### src/rtl/nibble_serial_bridge.sv
// Bit-serial front end for a W-bit two-operand datapath: shifts in A then B,
// presents them in parallel, samples the result after LAT edges and shifts it out.
module nibble_serial_bridge #(
    parameter int W   = 4,
    parameter int LAT = 1
) (
    input  logic         clk,
    input  logic         rst,
    input  logic         s_in,
    input  logic         s_in_valid,
    output logic [W-1:0] a_out,
    output logic [W-1:0] b_out,
    output logic         op_valid,
    input  logic [W-1:0] o_in,
    output logic         s_out,
    output logic         s_out_valid,
    output logic         busy
);

    localparam int CW = $clog2(2 * W);
    localparam int TW = $clog2(W);

    localparam logic [1:0] ST_RX   = 2'd0;
    localparam logic [1:0] ST_HOLD = 2'd1;
    localparam logic [1:0] ST_TX   = 2'd2;

    localparam logic [CW-1:0] BIT_LAST = CW'(2 * W - 1);
    localparam logic [TW-1:0] TX_LAST  = TW'(W - 1);
    localparam logic [3:0]    WAIT_INIT = 4'(LAT);

    logic [1:0]     r_state;
    logic [CW-1:0]  r_bit_cnt;
    logic [2*W-2:0] r_shift;
    logic [W-1:0]   r_a;
    logic [W-1:0]   r_b;
    logic           r_op_valid;
    logic [3:0]     r_wait;
    logic [W-1:0]   r_tx;
    logic [TW-1:0]  r_tx_cnt;
    logic           r_s_out;
    logic           r_s_out_valid;
    logic           r_busy;

    // Receive/hold/transmit sequencer; every output is a register image.
    always_ff @(posedge clk) begin
        if (rst) begin
            r_state       <= ST_RX;
            r_bit_cnt     <= '0;
            r_shift       <= '0;
            r_a           <= '0;
            r_b           <= '0;
            r_op_valid    <= 1'b0;
            r_wait        <= 4'd0;
            r_tx          <= '0;
            r_tx_cnt      <= '0;
            r_s_out       <= 1'b0;
            r_s_out_valid <= 1'b0;
            r_busy        <= 1'b0;
        end else begin
            r_op_valid <= 1'b0;
            case (r_state)
                ST_RX: begin
                    if (s_in_valid) begin
                        if (r_bit_cnt == BIT_LAST) begin
                            // final bit bypasses the shifter straight into b_out[0]
                            r_a        <= r_shift[2*W-2:W-1];
                            r_b        <= {r_shift[W-2:0], s_in};
                            r_shift    <= '0;
                            r_bit_cnt  <= '0;
                            r_op_valid <= 1'b1;
                            r_wait     <= WAIT_INIT;
                            r_state    <= ST_HOLD;
                            r_busy     <= 1'b1;
                        end else begin
                            r_shift   <= {r_shift[2*W-3:0], s_in};
                            r_bit_cnt <= r_bit_cnt + CW'(1);
                        end
                    end
                end
                ST_HOLD: begin
                    if (r_wait == 4'd1) begin
                        r_tx          <= {o_in[W-2:0], 1'b0};
                        r_s_out       <= o_in[W-1];
                        r_s_out_valid <= 1'b1;
                        r_tx_cnt      <= '0;
                        r_state       <= ST_TX;
                    end else begin
                        r_wait <= r_wait - 4'd1;
                    end
                end
                ST_TX: begin
                    if (r_tx_cnt == TX_LAST) begin
                        r_state       <= ST_RX;
                        r_s_out       <= 1'b0;
                        r_s_out_valid <= 1'b0;
                        r_busy        <= 1'b0;
                    end else begin
                        r_s_out  <= r_tx[W-1];
                        r_tx     <= {r_tx[W-2:0], 1'b0};
                        r_tx_cnt <= r_tx_cnt + TW'(1);
                    end
                end
                default: begin
                    r_state       <= ST_RX;
                    r_bit_cnt     <= '0;
                    r_s_out       <= 1'b0;
                    r_s_out_valid <= 1'b0;
                    r_busy        <= 1'b0;
                end
            endcase
        end
    end

    assign a_out       = r_a;
    assign b_out       = r_b;
    assign op_valid    = r_op_valid;
    assign s_out       = r_s_out;
    assign s_out_valid = r_s_out_valid;
    assign busy        = r_busy;

endmodule

### config.mk
export PLATFORM = ihp-sg13g2
export DESIGN_NAME = nibble_serial_bridge
export DESIGN_NICKNAME = d
export VERILOG_FILES = /design/src/rtl/nibble_serial_bridge.sv
export SDC_FILE = /design/constraint.sdc
export NUM_CORES = 1
export LEC_CHECK = 0
export BUFFER_PORTS_ARGS = -buffer_cell sg13g2_buf_2
export CAP_MARGIN = 20
export CORE_UTILIZATION = 59
export CTS_BUF_LIST = sg13g2_buf_8
export DETAILED_ROUTE_END_ITERATION = 10
export HOLD_SLACK_MARGIN = 0.15
export PLACE_DENSITY = 0.84
export SYNTH_ARGS = -nofsm -noshare
export SYNTH_HDL_FRONTEND = slang
export SYNTH_SLANG_ARGS = --single-unit
### constraint.sdc
create_clock -name clk -period 1.1 [get_ports clk]
set_input_delay 0.165 -clock clk [delete_from_list [all_inputs] [get_ports clk]]
set_output_delay 0.165 -clock clk [all_outputs]
set_load 0.005 [all_outputs]
### ihp-sg13g2_excerpts/config.mk
# From ihp-sg13g2/config.mk (excerpt)
# The design's config.mk overrides what is set with ?=.
export DONT_USE_CELLS += \
sg13g2_lgcp_1 \
sg13g2_sighold \
sg13g2_slgcp_1 \
sg13g2_dfrbp_2
export MIN_ROUTING_LAYER    ?= Metal2
export MAX_ROUTING_LAYER    ?= Metal5
### ihp-sg13g2_excerpts/tech.lef
# From ihp-sg13g2/lef/sg13g2_tech.lef (excerpt)
LAYER Metal1
  TYPE ROUTING ;
  DIRECTION HORIZONTAL ;
  PITCH 0.42 ;
  WIDTH 0.16 ;
END Metal1
LAYER Metal2
  TYPE ROUTING ;
  DIRECTION VERTICAL ;
  PITCH 0.48 ;
  WIDTH 0.20 ;
END Metal2
LAYER Metal3
  TYPE ROUTING ;
  DIRECTION HORIZONTAL ;
  PITCH 0.42 ;
  WIDTH 0.20 ;
END Metal3
LAYER Metal4
  TYPE ROUTING ;
  DIRECTION VERTICAL ;
  PITCH 0.48 ;
  WIDTH 0.20 ;
END Metal4
LAYER Metal5
  TYPE ROUTING ;
  DIRECTION HORIZONTAL ;
  PITCH 0.42 ;
  WIDTH 0.20 ;
END Metal5
# From ihp-sg13g2/lef/sg13g2_stdcell.lef (excerpt)
SITE CoreSite
  CLASS CORE ;
  SIZE 0.48 BY 3.78 ;
END CoreSite
### ihp-sg13g2_excerpts/setRC.tcl
# From ihp-sg13g2/setRC.tcl (excerpt)
# Resistance in kohm and capacitance in pF, per um of wire. Final timing uses extracted values instead.
set_layer_rc -layer Metal2 -resistance 2.53519E-03 -capacitance 1.69121E-04
set_layer_rc -layer Metal3 -resistance 1.54329E-03 -capacitance 1.82832E-04
set_layer_rc -layer Metal4 -resistance 6.31424E-04 -capacitance 1.66454E-04
set_layer_rc -layer Metal5 -resistance 6.84051E-04 -capacitance 8.57431E-05
set_wire_rc -signal -resistance 2.07259E-03 -capacitance 1.73072E-04
set_wire_rc -clock -resistance 2.48603E-03 -capacitance 1.44812E-04
### ihp-sg13g2_excerpts/cells.lib
/* Excerpt of the cell library that the flow read, with its values unchanged. It holds, for a
   selection of cell families, the type with the most instances after synthesis (run 1). Some cells
   of the worst setup path after layout (run 1) are included. Delay tables are given for some arcs
   of that path. Further tables are examples, with their first few index points only. Other cells,
   attributes and tables are omitted. */
/* ihp-sg13g2/lib/sg13g2_stdcell_typ_1p20V_25C.lib */
library (sg13g2_stdcell_typ_1p20V_25C) {
  delay_model : table_lookup;
  capacitive_load_unit (1,pf);
  leakage_power_unit : "1pW";
  time_unit : "1ns";
  voltage_unit : "1V";
  nom_temperature : 25;
  nom_voltage : 1.2;
  operating_conditions (sg13g2_stdcell_typ_1p20V_25C) {
    process : 1;
    temperature : 25;
    voltage : 1.2;
  }
  lu_table_template (TIMING_DELAY_7x7ds1) {
    variable_1 : input_net_transition;
    variable_2 : total_output_net_capacitance;
  }
  power_lut_template (passive_POWER_7x1ds1) {
    variable_1 : input_transition_time;
  }
  cell (sg13g2_a21oi_1) {
    area : 9.072;
    cell_leakage_power : 114.477;
    pin (Y) {
      direction : "output";
      function : "!((A1*A2)+B1)";
      max_capacitance : 0.3;
    }
    pin (A1) {
      direction : "input";
      capacitance : 0.00301392;
      rise_capacitance : 0.00298592;
      fall_capacitance : 0.00304192;
    }
    pin (A2) {
      direction : "input";
      capacitance : 0.00304949;
      rise_capacitance : 0.00309582;
      fall_capacitance : 0.00300316;
    }
    pin (B1) {
      direction : "input";
      capacitance : 0.00287829;
      rise_capacitance : 0.0029488;
      fall_capacitance : 0.00280779;
    }
  }
  cell (sg13g2_buf_2) {
    area : 9.072;
    pin (X) {
      direction : "output";
      function : "A";
      max_capacitance : 0.6;
      timing () {
        related_pin : "A";
        timing_sense : positive_unate;
        timing_type : combinational;
        cell_fall (TIMING_DELAY_7x7ds1) {
          index_1 ("0.0186, 0.0966, 0.174, 0.3294, 0.6408, 1.263, 2.5074");
          index_2 ("0.001, 0.0468, 0.078, 0.1296, 0.216, 0.36, 0.6");
          values ( \
            "0.0610477, 0.122568, 0.157706, 0.215185, 0.311077, 0.470558, 0.736255", \
            "0.0973287, 0.160149, 0.195372, 0.252816, 0.348678, 0.508213, 0.773823", \
            "0.121182, 0.185907, 0.221283, 0.278717, 0.374545, 0.533945, 0.799671", \
            "0.154834, 0.224317, 0.259635, 0.317004, 0.4127, 0.572011, 0.837483", \
            "0.200369, 0.278554, 0.314848, 0.371552, 0.466412, 0.625818, 0.890958", \
            "0.25536, 0.348347, 0.386094, 0.442896, 0.537948, 0.696205, 0.961124", \
            "0.323575, 0.436744, 0.478766, 0.539276, 0.635419, 0.794093, 1.05872" \
          );
        }
      }
    }
    pin (A) {
      direction : "input";
      capacitance : 0.00261926;
      rise_capacitance : 0.002663;
      fall_capacitance : 0.00257552;
    }
  }
  cell (sg13g2_dfrbpq_1) {
    area : 48.9888;
    cell_leakage_power : 510.516;
    pin (Q) {
      direction : "output";
      function : "IQ";
      max_capacitance : 0.3;
    }
    pin (CLK) {
      direction : "input";
      capacitance : 0.00276968;
      rise_capacitance : 0.00296935;
      fall_capacitance : 0.00253673;
      internal_power () {
        rise_power (passive_POWER_7x1ds1) {
          index_1 ("0.0186, 0.0966");
          values ( \
            "0.0110468, 0.0106605" \
          );
        }
      }
    }
    pin (D) {
      direction : "input";
      capacitance : 0.00141962;
      rise_capacitance : 0.00140953;
      fall_capacitance : 0.00142972;
    }
    pin (RESET_B) {
      direction : "input";
      capacitance : 0.00508666;
      rise_capacitance : 0.00509659;
      fall_capacitance : 0.00507838;
    }
    ff (IQ,IQN) {
      clear : "RESET_B'";
      clocked_on : "CLK";
      next_state : "D";
    }
  }
  cell (sg13g2_nand2_1) {
    area : 7.2576;
    cell_leakage_power : 81.2456;
    pin (Y) {
      direction : "output";
      function : "!(A*B)";
      max_capacitance : 0.3;
    }
    pin (A) {
      direction : "input";
      capacitance : 0.00288593;
      rise_capacitance : 0.00292764;
      fall_capacitance : 0.00284422;
    }
    pin (B) {
      direction : "input";
      capacitance : 0.00297812;
      rise_capacitance : 0.00309603;
      fall_capacitance : 0.0028602;
    }
  }
  cell (sg13g2_nand4_1) {
    area : 10.8864;
    pin (Y) {
      direction : "output";
      function : "!(A*B*C*D)";
      max_capacitance : 0.3;
      timing () {
        related_pin : "D";
        timing_sense : negative_unate;
        timing_type : combinational;
        cell_fall (TIMING_DELAY_7x7ds1) {
          index_1 ("0.0186, 0.0966, 0.174, 0.3294, 0.6408, 1.263, 2.5074");
          index_2 ("0.001, 0.0234, 0.039, 0.0648, 0.108, 0.18, 0.3");
          values ( \
            "0.0829563, 0.26089, 0.383439, 0.585524, 0.924268, 1.4886, 2.429", \
            "0.108794, 0.289985, 0.412895, 0.615797, 0.954387, 1.51909, 2.45905", \
            "0.1265, 0.313436, 0.436884, 0.639755, 0.978807, 1.54337, 2.48389", \
            "0.15249, 0.354015, 0.480567, 0.684932, 1.02435, 1.58912, 2.53059", \
            "0.187634, 0.422377, 0.557601, 0.77073, 1.11463, 1.68012, 2.62139", \
            "0.228723, 0.531543, 0.685669, 0.918641, 1.28188, 1.86062, 2.80524", \
            "0.284925, 0.693449, 0.885356, 1.15815, 1.56272, 2.18255, 3.1595" \
          );
        }
      }
    }
    pin (A) {
      direction : "input";
      capacitance : 0.00287103;
      rise_capacitance : 0.00290247;
      fall_capacitance : 0.00283958;
    }
    pin (B) {
      direction : "input";
      capacitance : 0.00301034;
      rise_capacitance : 0.00310698;
      fall_capacitance : 0.00291369;
    }
    pin (C) {
      direction : "input";
      capacitance : 0.00302907;
      rise_capacitance : 0.00313842;
      fall_capacitance : 0.00291972;
    }
    pin (D) {
      direction : "input";
      capacitance : 0.00299934;
      rise_capacitance : 0.00312127;
      fall_capacitance : 0.00287742;
    }
  }
  cell (sg13g2_nor2_1) {
    area : 7.2576;
    cell_leakage_power : 82.9235;
    pin (Y) {
      direction : "output";
      function : "!(A+B)";
      max_capacitance : 0.3;
    }
    pin (A) {
      direction : "input";
      capacitance : 0.00304068;
      rise_capacitance : 0.00301218;
      fall_capacitance : 0.00306918;
    }
    pin (B) {
      direction : "input";
      capacitance : 0.00291906;
      rise_capacitance : 0.00299277;
      fall_capacitance : 0.00284534;
    }
  }
}
## Word-level counts from Yosys, hierarchy flattened

Index checks and enable logic that the tools add are counted.

- Bits of input ports: 8
- Memories: 0
- Output and inout bits: 12
- Bits in latches: 0
- Memory bits (writable): 0
- Register bits after elaboration: 34
- Bits in read-only memories: 0
- Word-level logic and storage cells: 73

- Add/subtract/negate cells: 3
- Mux-type cells: 29
- Order comparisons: 0
- Bitwise operators: 4
- Multiply operators: 0
- Shift-type cells: 0
- Reduce and logical (&&, ||, !) cells: 14
- Div/mod/pow operators: 0
- Equal/unequal tests: 11

Operators by type and width:

| operator | number |
|---|---|
| $mux W4 | 5 |
| $pmux W4 S2 | 2 |
| $mux W2 | 6 |
| $ne A2 B2 Y1 const B | 6 |
| $reduce_and A4 Y1 | 3 |
| $pmux W1 S3 | 3 |
| $reduce_and A3 Y1 | 3 |
| $mux W1 | 7 |
| $mux W7 | 1 |
| $mux W3 | 2 |
| $pmux W2 S3 | 1 |
| $pmux W3 S2 | 1 |
| $reduce_and A2 Y1 | 3 |
| $eq A2 B2 Y1 const B | 2 |
| $eq A4 B1 Y1 const B | 1 |
| $not A1 Y1 | 4 |
| $pmux W2 S2 | 1 |
| $reduce_bool A2 Y1 | 2 |
| $sub A4 B1 Y4 const B | 1 |
| $add A3 B1 Y3 const B | 1 |
| $eq A3 B3 Y1 const B | 1 |
| $reduce_or A3 Y1 | 1 |
| $add A2 B1 Y2 const B | 1 |
| $eq A2 B1 Y1 const B | 1 |
| 2 further kinds | 2 |

## Logic depth before layout (Yosys ltp)

Gate-level depths: netlist (run 1).

- Depth in word-level cells: 4
- Gate-level depth with buffers: 6

## Worst setup path after synthesis (run 1)

Ideal clock, no wire load.

- Path kind: register to register
- From: register r_wait[0]
- To: register r_tx[3]
- Arrival: 0.774 ns
- Stages on the path, launching flop included: 6
- Path slack: 0.203 ns
- Buffers on the path: 1
- Cells stage by stage: dfrbpq_1 > nor2b_1 > nand3_1 > buf_2 > a221oi_1 > nor2_1

- Longest elaborated chain between the ends: 3

Ends and longest elaborated chain:

| item | line | RTL |
|---|---|---|
| start, declared | 37 | `logic [3:0] r_wait;` |
| start signal, assigned | 88 | `r_wait <= r_wait - 4'd1;` |
| $eq A4 B1 Y1 | 81 | `if (r_wait == 4'd1) begin` |
| $ne A2 B2 Y1 (no line) | n/a |  |
| $reduce_and A3 Y1 (no line) | n/a |  |
| end signal, assigned | 82 | `r_tx <= {o_in[W-2:0], 1'b0};` |
| end signal, assigned | 99 | `r_tx <= {r_tx[W-2:0], 1'b0};` |
| end, declared | 38 | `logic [W-1:0] r_tx;` |

Every way passes these cells.
A chain may end at the register's enable or synchronous reset.

## Worst setup path in the final report (run 1)

- From: register r_state[1]
- To: register r_wait[0]

- Longest elaborated chain between the ends: 3
- Elaborated cells on any way between the ends: 8
- Classes of those cells: eq/ne: 4; mux: 1; reduce/logical: 3

Ends and longest elaborated chain:

| item | line | RTL |
|---|---|---|
| start, declared | 31 | `logic [1:0] r_state;` |
| start signal, assigned | 47 | `r_state <= ST_RX;` |
| start signal, assigned | 72 | `r_state <= ST_HOLD;` |
| start signal, assigned | 86 | `r_state <= ST_TX;` |
| $eq A2 B1 Y1 / $logic_not A2 Y1 (equally long branches) | 61 | `case (r_state)` |
| $ne A2 B2 Y1 (no line) / $reduce_bool A2 Y1 (equally long branches) | n/a |  |
| $reduce_and A4 Y1 (no line) | n/a |  |

Parallel ways exist; a longest one is shown, timed or not.

## Use of the excerpt's cells after synthesis (run 1)

Cells by type:

| library cell | number | area of all instances (sq um) |
|---|---|---|
| dfrbpq_1 | 33 | 1616.6 |
| nand2_1 | 22 | 159.7 |
| nor2_1 | 20 | 145.2 |
| a21oi_1 | 19 | 172.4 |
| nand4_1 | 3 | 32.7 |
| buf_2 | 3 | 27.2 |
| other types (21) | 74 | 727.2 |
| all cells | 174 | 2880.9 |

## Slew, load and delay along the final worst setup path (run 1)

Extracted parasitics: loads include the wires, and delays are computed at the effective capacitance, not at the whole load.

- Path kind: register to register
- Clock arrival at the launching flip-flop: 0.1646 ns

Arc by arc:

| library cell | arc | edge in and out | input wire delay (ns) | input transition (ns) | fanout | load capacitance (pF) | cell delay (ns) | output arrival (ns) |
|---|---|---|---|---|---|---|---|---|
| dfrbpq_1 | CLK->Q | rise->fall | 0.0000 | 0.0258 | 7 | 0.0360 | 0.2402 | 0.4047 |
| nor2_2 | B->Y | fall->rise | 0.0005 | 0.1154 | 5 | 0.0215 | 0.1328 | 0.5381 |
| nand4_1 | D->Y | rise->fall | 0.0002 | 0.1172 | 1 | 0.0062 | 0.1555 | 0.6938 |
| buf_2 | A->X | fall->fall | 0.0001 | 0.1144 | 3 | 0.0157 | 0.1231 | 0.8169 |
| buf_1 | A->X | fall->fall | 0.0002 | 0.0386 | 4 | 0.0185 | 0.1045 | 0.9216 |
| a221oi_1 | A1->Y | fall->rise | 0.0001 | 0.0656 | 1 | 0.0042 | 0.1527 | 1.0744 |

- Arrival: 1.0744 ns
- Data required time: 1.1190 ns
- Path slack: 0.0445 ns

==> parameters.txt, run 1 <==
Parameter                              Value

Global routing
  Total routing resource utilization after global routing    0.0675
  Antenna violations before repair    0
  Grt ovf    0
  Maximum number of pins on one net before global-route repair    9
  Global-route wire length before repair    8070 µm
  Via count of the first global-routing pass    1395

Clocking
  Total clock sinks    33
  Deepest clock path buffer count    2
  Cell at the root of the clock tree    sg13g2_buf_8
  Post-CTS setup buffer count    0
  Total of cells resized after clock tree synthesis    0
  Cts hold-fix bufs    0
  Total CTS buffers    9
  Source-to-sink clock delay at the later pin of the worst-skew pair    0.17 ns
  Clock-pin slew reported for the worst setup and hold paths after clock tree synthesis    0.03 ns
  Maximum level of the CTS H-tree    3
  Clock tree from TritonCTS    built

Power
  Pwr Density    753 nW/µm²
  IR drop worst, VDD    8.84 mV
  Static Leakage    92.1 nW

Drt
  DR WL Metal4    363 µm
  DRT iter0 DRCs    124
  DRC violation count after routing    0
  Drt pass-1 iters    4
  Total vias in the final route    1421
  Final Routed Wirelength    4980 µm
  Metal3 wire length    1760 µm
  Post-route Metal2 wirelength    2860 µm
  WL per Instance    20.2 µm
  Via density per instance    5.75
  Number of antenna-violating nets in the routed design    0
  Top routing layer in use    Metal4

Synth
  Most frequently used flop master after synthesis    sg13g2_dfrbpq_1
  Combined area of all synthesized cells    2880 µm²
  Number of distinct library cell variants in the gate-level netlist after synthesis    27
  Post-Syn Area per Cell    16.6 µm²
  Gate Count Post-Synth    174
  Flip-flop and latch count after synthesis    33
  Sequential cell area fraction in the yosys report    0.561
  Yosys warning total    1

Setup path
  Cell type group with the largest total delay on the critical path    simple AND/OR/NAND/NOR gates
  Worst reg2reg startpoint    r_state[1]
  Crit path max-delay cell type    sg13g2_dfrbpq_1
  Worst endpoint required time    1.12 ns
  Sort of element at the start of the critical path    register
  Sort of element at the end of the critical path    register
  Critical path class    register to register
  Worst Path Arrival    1.07 ns
  Buffer and inverter count on the worst path    2
  R2R Setup Slk    0.04 ns
  Worst reg2reg endpoint    r_wait[0]
  Delay of the slowest critical-path stage    0.24 ns
  Maximum fanout count along the critical path    7
  Worst reg-to-reg path cell count    5
  Crit-path cells    nor2_2 -> nand4_1 -> buf_2 -> buf_1 -> a221oi_1

Timing
  Max-fanout violation count    0
  Fin crit share    0.960
  Final critical delay including setup and external delays    1.06 ns
  Worst Max-Slew Pin Slew    0.187 ns
  Post-route setup TNS    0 ns
  Setup Viol. Count Final    0
  Max-slew violation total from the final report    0
  Maximum achievable frequency    947 MHz
  Final Hold Vio Count    0
  Largest clock skew in the final design    0.00173 ns
  Relative slew slack    0.925

Place
  Placed instance area    3300 µm²
  Total half-perimeter wirelength after legalization and detailed placement    3780 µm
  Count of placed standard cells including taps    230
  Buffers on Ports    19
  Routability congestion estimate    0.468

Hold path
  Hold Crit Start    rst
  Terminating pin of the worst hold path    r_tx_cnt[0]
  Worst hold path cell count    2
  Tightest Hold Check Type    input port to register

Floorplan
  Die X    105 µm
  Core Footprint    4740 µm²
  Count of pins on the block boundary    20
  Total die area    11000 µm²
  Initial core utilization    0.608
  N_taps    0
  Number of standard-cell rows in the floorplan    18
  Vertical die dimension    105 µm

Layout
  Layout Cell Area excl Fill    3560 µm²
  NumNets Final    250
  Count of non-filler cells in the finished layout    247
  Filler Cells Inserted    214
  Area added between synthesis and finish    23.4%
  Number of antenna repair diodes    0
  Utilization after layout    0.751
  Commonest cells after routing, fill and taps aside    sg13g2_dfrbpq_1, sg13g2_tiehi, sg13g2_nand2_1, sg13g2_buf_2, sg13g2_nor2_1
  Ratio of cells with drive above 1 in the final layout    0.134

Status
  Result of the run    finished clean

Run
  Max capacitance violation total    0
[cells by family (layout without fill, tap and decap cells)]
logic type                Yosys count  in the layout  share of synthesized area
DFF                                33             33                      0.561
xor gates and xnor gates            1              1                    0.00504
AOI/OAI and AO/OA                  44             44                      0.150
buffers and inverters              16             57                     0.0472
and+or+nand+nor                    78             78                      0.228
muxes                               1              1                    0.00630
other                               1             33                    0.00252
[layer usage]
metal | vias to the layer above | track usage
Metal5 | - | 0
Metal4 | 0 | 0.00626
Metal3 | 66 | 0.0862
Metal2 | 621 | 0.193
Metal1 | 734 | -
[cell usage after synthesis (2+ instances only)]
cell              n  area [µm²]
sg13g2_buf_1      6        43.5
sg13g2_or2_1      2        18.1
sg13g2_nand3_1    8        72.6
sg13g2_nand4_1    3        32.7
sg13g2_a21oi_1   19         172
sg13g2_inv_1      5        27.2
sg13g2_nor2b_1    5        45.4
sg13g2_nand2b_1   5        45.4
sg13g2_a221oi_1   3        43.5
sg13g2_and3_1     2        25.4
sg13g2_nor3_1     2        18.1
sg13g2_buf_2      3        27.2
sg13g2_o21ai_1   13         118
sg13g2_dfrbpq_1  33        1620
sg13g2_nand2_1   22         160
sg13g2_nor2_1    20         145
sg13g2_and2_1     5        45.4
sg13g2_a22oi_1    9        97.6
[worst register-to-register path, stage delays in order (launching register included)]
cell and delay, ns:
sg13g2_dfrbpq_1 0.24, sg13g2_nor2_2 0.13, sg13g2_nand4_1 0.16, sg13g2_buf_2 0.12, sg13g2_buf_1 0.10, sg13g2_a221oi_1 0.15
[how the worst max path moves through the flow]
stage	cells past startpoint	slack (ns)	startpoint	to
2_1_floorplan	5	0.20	r_wait[0]	r_tx[3]
5_1_grt	5	-0.01	r_state[1]	r_wait[0]
6_report	5	0.04	r_state[1]	r_wait[0]
4_1_cts	4	0.05	r_state[1]	r_wait[0]
3_5_place_dp	5	0.07	s_in_valid	r_wait[0]
3_3_place_gp	4	0.13	r_state[1]	r_wait[0]
[power by group]
part           switching, mW  total (mW)  internal, mW
clock                  0.354       0.973         0.619
sequential           0.00745        1.64          1.64
combinational         0.0413      0.0614        0.0201
total                  0.403        2.68          2.28
[per-stage QoR]
| step | hold slack, ns | total power [mW] | worst slack [ns] |
|---|---|---|---|
| final | 0.166 | 2.68 | 0.0445 |
| after CTS | 0.162 | 2.69 | 0.0513 |
| after global routing | 0.163 | 2.75 | -0.0144 |
| after detailed placement | 0.291 | 1.72 | 0.0671 |
| after global placement | 0.287 | 1.71 | 0.133 |
| after floorplan | 0.271 | 1.69 | 0.203 |
[flip-flops by register name (all words and copies together) (netlist names)]
| name | cells |
|---|---|
| b_out | 4 |
| r_tx_cnt | 2 |
| r_state | 2 |
| s_out | 1 |
| a_out | 4 |
| op_valid | 1 |
| r_bit_cnt | 3 |
| s_out_valid | 1 |
| r_shift | 7 |
| busy | 1 |
| r_wait | 4 |
| r_tx | 3 |
[final cells by class]
| cell class | count | area (µm²) | area share |
|---|---|---|---|
| Clock inverter | 7 | 38.1 | 0.0107 |
| Inverter | 5 | 27.2 | 0.00765 |
| Sequential cell | 33 | 1620 | 0.455 |
| Clock buffer | 9 | 212 | 0.0597 |
| Tie cell | 33 | 240 | 0.0673 |
| Timing Repair Buffer | 36 | 301 | 0.0847 |
| Multi-Input combinational cell | 124 | 1120 | 0.315 |
No activity file was read; power rests on OpenSTA's default activity.
==> run 2: changes to the inputs <==
Settings changed: REMOVE_ABC_BUFFERS set to 1.
==> run 2 against run 1 <==
Against the previous run:
- utilization up 1.1 points
- die area unchanged
- worst hold slack worse by 0.0054 ns
- global-route usage down 0.13 points
- via count down 0.56%
- sequential share of layout area down 0.49 points
- critical path depth down 1
- first-iteration DRC count down 8.1%
- cell count up 1.6%
- register-to-register slack better by 0.04 ns
- largest power group unchanged
==> parameters.txt, run 2 (same netlist as run 1, synthesis figures left out) <==
Parameter                              Value

Place
  Total half-perimeter wirelength after legalization and detailed placement    3480 µm (was 3780 µm)
  Placed instance area    3310 µm² (was 3300 µm²)
  Buffers on Ports    19 (unchanged)
  Routability congestion estimate    0.455 (was 0.468)
  Worst setup slack after placement    0.0581 ns (was 0.0671 ns)

Layout
  Leading cell type in the layout, fill and taps excluded    sg13g2_tiehi
  Commonest cells after routing, fill and taps aside    sg13g2_tiehi, sg13g2_dfrbpq_1, sg13g2_nand2_1, sg13g2_buf_2, sg13g2_nor2_1 (was sg13g2_dfrbpq_1, sg13g2_tiehi, sg13g2_nand2_1, sg13g2_buf_2, sg13g2_nor2_1)
  Ratio of cells with drive above 1 in the final layout    0.147 (was 0.134)
  Layout Cell Area excl Fill    3610 µm² (was 3560 µm²)
  NumNets Final    254 (was 250)
  Filler Cells Inserted    198 (was 214)
  Number of antenna repair diodes    0 (unchanged)
  Number of flip-flops in the largest register    7 (unchanged)
  Multi-input gate area    1120 µm² (unchanged)
  Area added between synthesis and finish    25.2% (was 23.4%)
  Largest reg by FF count    r_shift (unchanged)
  Reg area    1620 µm² (about the same)

Floorplan
  Number of standard-cell rows in the floorplan    18 (unchanged)
  Core Footprint    4740 µm² (unchanged)
  Initial core utilization    0.608 (unchanged)
  Count of pins on the block boundary    20 (unchanged)
  Vertical die dimension    105 µm (unchanged)
  Total die area    11000 µm² (unchanged)
  Die X    105 µm (unchanged)
  N_taps    0 (unchanged)

Power
  IR drop worst, VDD    7.11 mV (was 8.84 mV)
  Pwr Total    2.68 mW (about the same)
  Static Leakage    93.1 nW (was 92.1 nW)
  Pwr Density    743 nW/µm² (was 753 nW/µm²)

Clocking
  Cts hold-fix bufs    0 (unchanged)
  Total CTS buffers    9 (unchanged)
  Cell at the root of the clock tree    sg13g2_buf_8 (unchanged)
  Maximum level of the CTS H-tree    3 (unchanged)
  Source-to-sink clock delay at the later pin of the worst-skew pair    0.17 ns (about the same)
  Clock-pin slew reported for the worst setup and hold paths after clock tree synthesis    0.03 ns (about the same)
  Total clock sinks    33 (unchanged)
  Clock tree from TritonCTS    built (unchanged)
  Deepest clock path buffer count    2 (unchanged)

Global routing
  Via count of the first global-routing pass    1393 (was 1395)
  Antenna violations before repair    0 (unchanged)
  Grt ovf    0 (unchanged)
  Global-route wire length before repair    7880 µm (was 8070 µm)
  Total routing resource utilization after global routing    0.0662 (was 0.0675)
  Maximum number of pins on one net before global-route repair    9 (unchanged)

Timing
  Largest clock skew in the final design    0.00409 ns (was 0.00173 ns)
  Final critical delay including setup and external delays    1.01 ns (was 1.06 ns)
  Relative slew slack    0.920 (was 0.925)
  Worst-case setup margin in the final layout    0.0887 ns (was 0.0445 ns)
  Max-fanout violation count    0 (unchanged)
  Worst Max-Slew Pin Slew    0.201 ns (was 0.187 ns)
  Setup Viol. Count Final    0 (unchanged)
  Max-slew violation total from the final report    0 (unchanged)
  Final Hold Vio Count    0 (unchanged)
  Maximum achievable frequency    989 MHz (was 947 MHz)
  Fin crit share    0.919 (was 0.960)

Setup path
  Critical path class    register to register (unchanged)
  Sort of element at the start of the critical path    register (unchanged)
  Maximum fanout count along the critical path    7 (unchanged)
  Sort of element at the end of the critical path    register (unchanged)
  Worst endpoint required time    1.11 ns (was 1.12 ns)
  Worst Path Arrival    1.02 ns (was 1.07 ns)

Drt
  Total vias in the final route    1413 (was 1421)
  DRT iter0 DRCs    114 (was 124)
  WL per Instance    19.1 µm (was 20.2 µm)
  Drt pass-1 iters    4 (unchanged)
  Final Routed Wirelength    4800 µm (was 4980 µm)
  DRC violation count after routing    0 (unchanged)
  Number of antenna-violating nets in the routed design    0 (unchanged)
  Via density per instance    5.63 (was 5.75)

Hold path
  Tightest Hold Check Type    input port to register (unchanged)

Status
  Result of the run    finished clean (unchanged)

Run
  Max capacitance violation total    0 (unchanged)
## run 2: cell type report
class,count,share of cell area
sequential,33,0.450
multi-input combinational,124,0.311
timing repair buffer,40,0.0961
tie,33,0.0664
clock buffer,9,0.0589
clock inverter,7,0.0106
inverter,5,0.00755
## run 2: worst max-delay path, stage by stage, from the launching register on
cell	delay, ns
sg13g2_dfrbpq_2	0.21
sg13g2_nor2_2	0.11
sg13g2_nand4_1	0.22
sg13g2_buf_2	0.15
sg13g2_a221oi_1	0.16
## run 2: report_power, final
group	switching [mW]	internal [mW]
Combinational	0.0404	0.0203
Sequential	0.00692	1.64
Clock	0.355	0.619
Total	0.402	2.28
## run 2: repair_timing
item	in CTS	in global routing
setup buffers	0	5
resized for setup	0	4
setup endpoints to repair	0	11
## run 2: layer usage
metal | vias to the layer above | share of wire | wire, µm | GRT usage
Metal3 | 66 | 0.39 | 1860 | 0.100
Metal2 | 605 | 0.56 | 2700 | 0.173
Metal5 | - | 0.00083 | 4 | 0
Metal1 | 740 | - | - | -
Metal4 | 2 | 0.050 | 238 | 0.000447
## run 2: path summary, 6_finish.rpt
path                                 start         to  slack (ns)  cells past startpoint
worst max-delay path            r_state[0]  r_wait[0]        0.09                      4
worst min-delay path                   rst   b_out[2]        0.16                      2
worst max register to register  r_state[0]  r_wait[0]        0.09                      4
worst min register to register    b_out[0]   b_out[0]        0.29                      2
## run 2: through the flow
step                instances  setup TNS [ns]   util  hold slack [ns]
floorplan                 195        -0.00300      -            0.218
finish                    251               0  0.762            0.160
detailed placement        230               0  0.700            0.288
CTS                       246               0  0.752            0.152
global placement          230               0  0.700            0.284
global route              251         -0.0121  0.762            0.153
==> run 3: changes to the inputs <==
Settings changed: GPL_TIMING_DRIVEN set to 1, SETUP_SLACK_MARGIN set to 0.15, SLEW_MARGIN set to 20.
==> run 3 against run 2 <==
Against the previous run:
- final area is 4.8% higher
- largest power group unchanged
- utilization is 3.6 points higher
- wire length is 9.6% higher
- first-iteration DRC count rose by 7.0%
- clock power is 0.7% higher
- cell count up 5.6%
- die area stayed put
- clock skew fell by 0.0012 ns
- largest cell class unchanged
- critical path type unchanged
- total power rose by 0.48%
==> parameters.txt, run 3 (same netlist as run 1, synthesis figures left out) <==
Parameter                              Value

Status
  Result of the run    finished clean (unchanged)

Layout
  Largest reg by FF count    r_shift (unchanged)
  NumNets Final    268 (was 254)
  Ratio of cells with drive above 1 in the final layout    0.196 (was 0.147)
  Utilization after layout    0.798 (was 0.762)
  Commonest cells after routing, fill and taps aside    sg13g2_tiehi, sg13g2_dfrbpq_1, sg13g2_buf_2, sg13g2_buf_1, sg13g2_nand2_1 (was sg13g2_tiehi, sg13g2_dfrbpq_1, sg13g2_nand2_1, sg13g2_buf_2, sg13g2_nor2_1)
  Area added between synthesis and finish    31.2% (was 25.2%)
  Filler Cells Inserted    176 (was 198)
  Leading cell type in the layout, fill and taps excluded    sg13g2_tiehi (unchanged)
  Multi-input gate area    1160 µm² (was 1120 µm²)
  Reg area    1620 µm² (about the same)
  Count of non-filler cells in the finished layout    265 (was 251)
  Layout Cell Area excl Fill    3780 µm² (was 3610 µm²)
  Number of antenna repair diodes    0 (unchanged)
  Number of flip-flops in the largest register    7 (unchanged)

Timing
  Final critical delay including setup and external delays    0.945 ns (was 1.01 ns)
  Post-route setup TNS    0 ns (unchanged)
  Relative slew slack    0.926 (was 0.920)
  Max-fanout violation count    0 (unchanged)
  Worst Max-Slew Pin Slew    0.186 ns (was 0.201 ns)
  Worst-case setup margin in the final layout    0.155 ns (was 0.0887 ns)
  Max-slew violation total from the final report    0 (unchanged)
  Maximum achievable frequency    1060 MHz (was 989 MHz)
  Final Hold Vio Count    0 (unchanged)
  Largest clock skew in the final design    0.00285 ns (was 0.00409 ns)
  Hold WS    0.159 ns (was 0.160 ns)
  Setup Viol. Count Final    0 (unchanged)
  Setup repair after global routing missed its margin    true
  Fin crit share    0.859 (was 0.919)

Setup path
  Number of cells on the critical path    5 (was 4)
  Startpoint of the worst setup timing path    r_bit_cnt[0] (was r_state[0])
  Worst reg-to-reg path cell count    5 (was 4)
  Delay of the slowest critical-path stage    0.21 ns (was 0.22 ns)
  Sort of element at the start of the critical path    register (unchanged)
  Cell type group with the largest total delay on the critical path    simple AND/OR/NAND/NOR gates (unchanged)
  Maximum fanout count along the critical path    6 (was 7)
  Worst reg2reg endpoint    r_wait[0] (unchanged)
  Crit-path cells    and2_1 -> nand4_1 -> buf_2 -> buf_8 -> a221oi_1 (was nor2_2 -> nand4_1 -> buf_2 -> a221oi_1)
  Critical path class    register to register (unchanged)
  R2R Setup Slk    0.15 ns (was 0.09 ns)
  Crit path max-delay cell type    sg13g2_dfrbpq_2 (was sg13g2_nand4_1)
  Worst endpoint required time    1.12 ns (was 1.11 ns)
  Buffer and inverter count on the worst path    2 (was 1)
  Worst setup path end    r_wait[0] (unchanged)
  Sort of element at the end of the critical path    register (unchanged)
  Worst reg2reg startpoint    r_bit_cnt[0] (was r_state[0])
  Worst Path Arrival    0.96 ns (was 1.02 ns)

Floorplan
  Number of standard-cell rows in the floorplan    18 (unchanged)
  N_taps    0 (unchanged)
  Initial core utilization    0.608 (unchanged)
  Count of pins on the block boundary    20 (unchanged)
  Core Footprint    4740 µm² (unchanged)
  Total die area    11000 µm² (unchanged)
  Die X    105 µm (unchanged)
  Vertical die dimension    105 µm (unchanged)

Power
  Sw Pwr    0.412 mW (was 0.402 mW)
  Pwr Total    2.69 mW (was 2.68 mW)
  Internal power of the cells    2.28 mW (about the same)
  Pwr Density    712 nW/µm² (was 743 nW/µm²)
  Static Leakage    87.3 nW (was 93.1 nW)
  Reg power frac    0.611 (was 0.614)
  Share of power burned in the clock network    0.365 (was 0.363)
  IR drop worst, VDD    7.43 mV (was 7.11 mV)
  Power share of the combinational group    0.025 (was 0.023)
  Switching Share    0.153 (was 0.150)

Drt
  Drt pass-1 iters    4 (unchanged)
  DRT iter0 DRCs    122 (was 114)
  Via density per instance    5.64 (was 5.63)
  DRC violation count after routing    0 (unchanged)
  WL per Instance    19.9 µm (was 19.1 µm)
  Total vias in the final route    1495 (was 1413)
  Final Routed Wirelength    5260 µm (was 4800 µm)
  Number of antenna-violating nets in the routed design    0 (unchanged)

Global routing
  Maximum number of pins on one net before global-route repair    9 (unchanged)
  Global-route wire length before repair    8340 µm (was 7880 µm)
  Total routing resource utilization after global routing    0.0694 (was 0.0662)
  Antenna violations before repair    0 (unchanged)
  Grt ovf    0 (unchanged)
  Via count of the first global-routing pass    1444 (was 1393)

Clocking
  Cell at the root of the clock tree    sg13g2_buf_8 (unchanged)
  Total clock sinks    33 (unchanged)
  Total CTS buffers    9 (unchanged)
  Deepest clock path buffer count    2 (unchanged)
  Source-to-sink clock delay at the later pin of the worst-skew pair    0.17 ns (about the same)
  Clock tree from TritonCTS    built (unchanged)
  Cts hold-fix bufs    0 (unchanged)
  Clock-pin slew reported for the worst setup and hold paths after clock tree synthesis    0.03 ns (about the same)
  Maximum level of the CTS H-tree    3 (unchanged)

Hold path
  Worst hold path cell count    2 (unchanged)
  Tightest Hold Check Type    input port to register (unchanged)

Run
  Max capacitance violation total    0 (unchanged)

Place
  Routability congestion estimate    0.455 (unchanged)
  Count of placed standard cells including taps    230 (unchanged)
  Placed instance area    3310 µm² (unchanged)
  Worst setup slack after placement    0.0581 ns (unchanged)
  Total half-perimeter wirelength after legalization and detailed placement    3480 µm (unchanged)
  Buffers on Ports    19 (unchanged)
-- run 3: cell count changes in the layout (fill, tap and decap cells not counted), moves of 2 or more --
cell / delta
sg13g2_buf_1: +8
sg13g2_buf_2: +4
sg13g2_nor2b_1: -2
sg13g2_nor2b_2: +2
-- run 3: timing repair --
action                     4_1_cts  5_1_grt
setup buffers                    7       12
resized for setup                6       14
pin swaps                        2       10
setup endpoints to repair       18       29
-- run 3: worst min-delay path by stage --
stage,to,from,slack [ns]
3_5_place_dp,b_out[2],b_out[2],0.29
5_1_grt,b_out[0],rst,0.16
6_report,b_out[2],rst,0.16
2_1_floorplan,a_out[0],rst,0.22
4_1_cts,b_out[2],rst,0.15
3_3_place_gp,b_out[0],b_out[0],0.28
-- run 3: power groups by stage --
stage	Clock (mW)	Sequential, mW	Combinational (mW)
finish	0.981	1.64	0.0662
global route	1.05	1.64	0.0754
floorplan	0	1.65	0.0299
global placement	0	1.66	0.0556
CTS	0.988	1.64	0.0579
detailed placement	0	1.66	0.0576
-- run 3: cell type report --
| class | count | area share |
|---|---|---|
| clock buffers | 9 | 0.0562 |
| clock inverters | 7 | 0.0101 |
| inverters | 5 | 0.00720 |
| multi-input cells | 124 | 0.307 |
| flip-flops and latches | 33 | 0.430 |
| tie cells | 33 | 0.0634 |
| repair buffers | 54 | 0.127 |
-- run 3: metal layers --
metal	wire (µm)	global-route usage	vias up
Metal5	0	0	-
Metal3	1980	0.102	60
Metal2	2970	0.187	667
Metal1	-	-	768
Metal4	316	0.000447	0
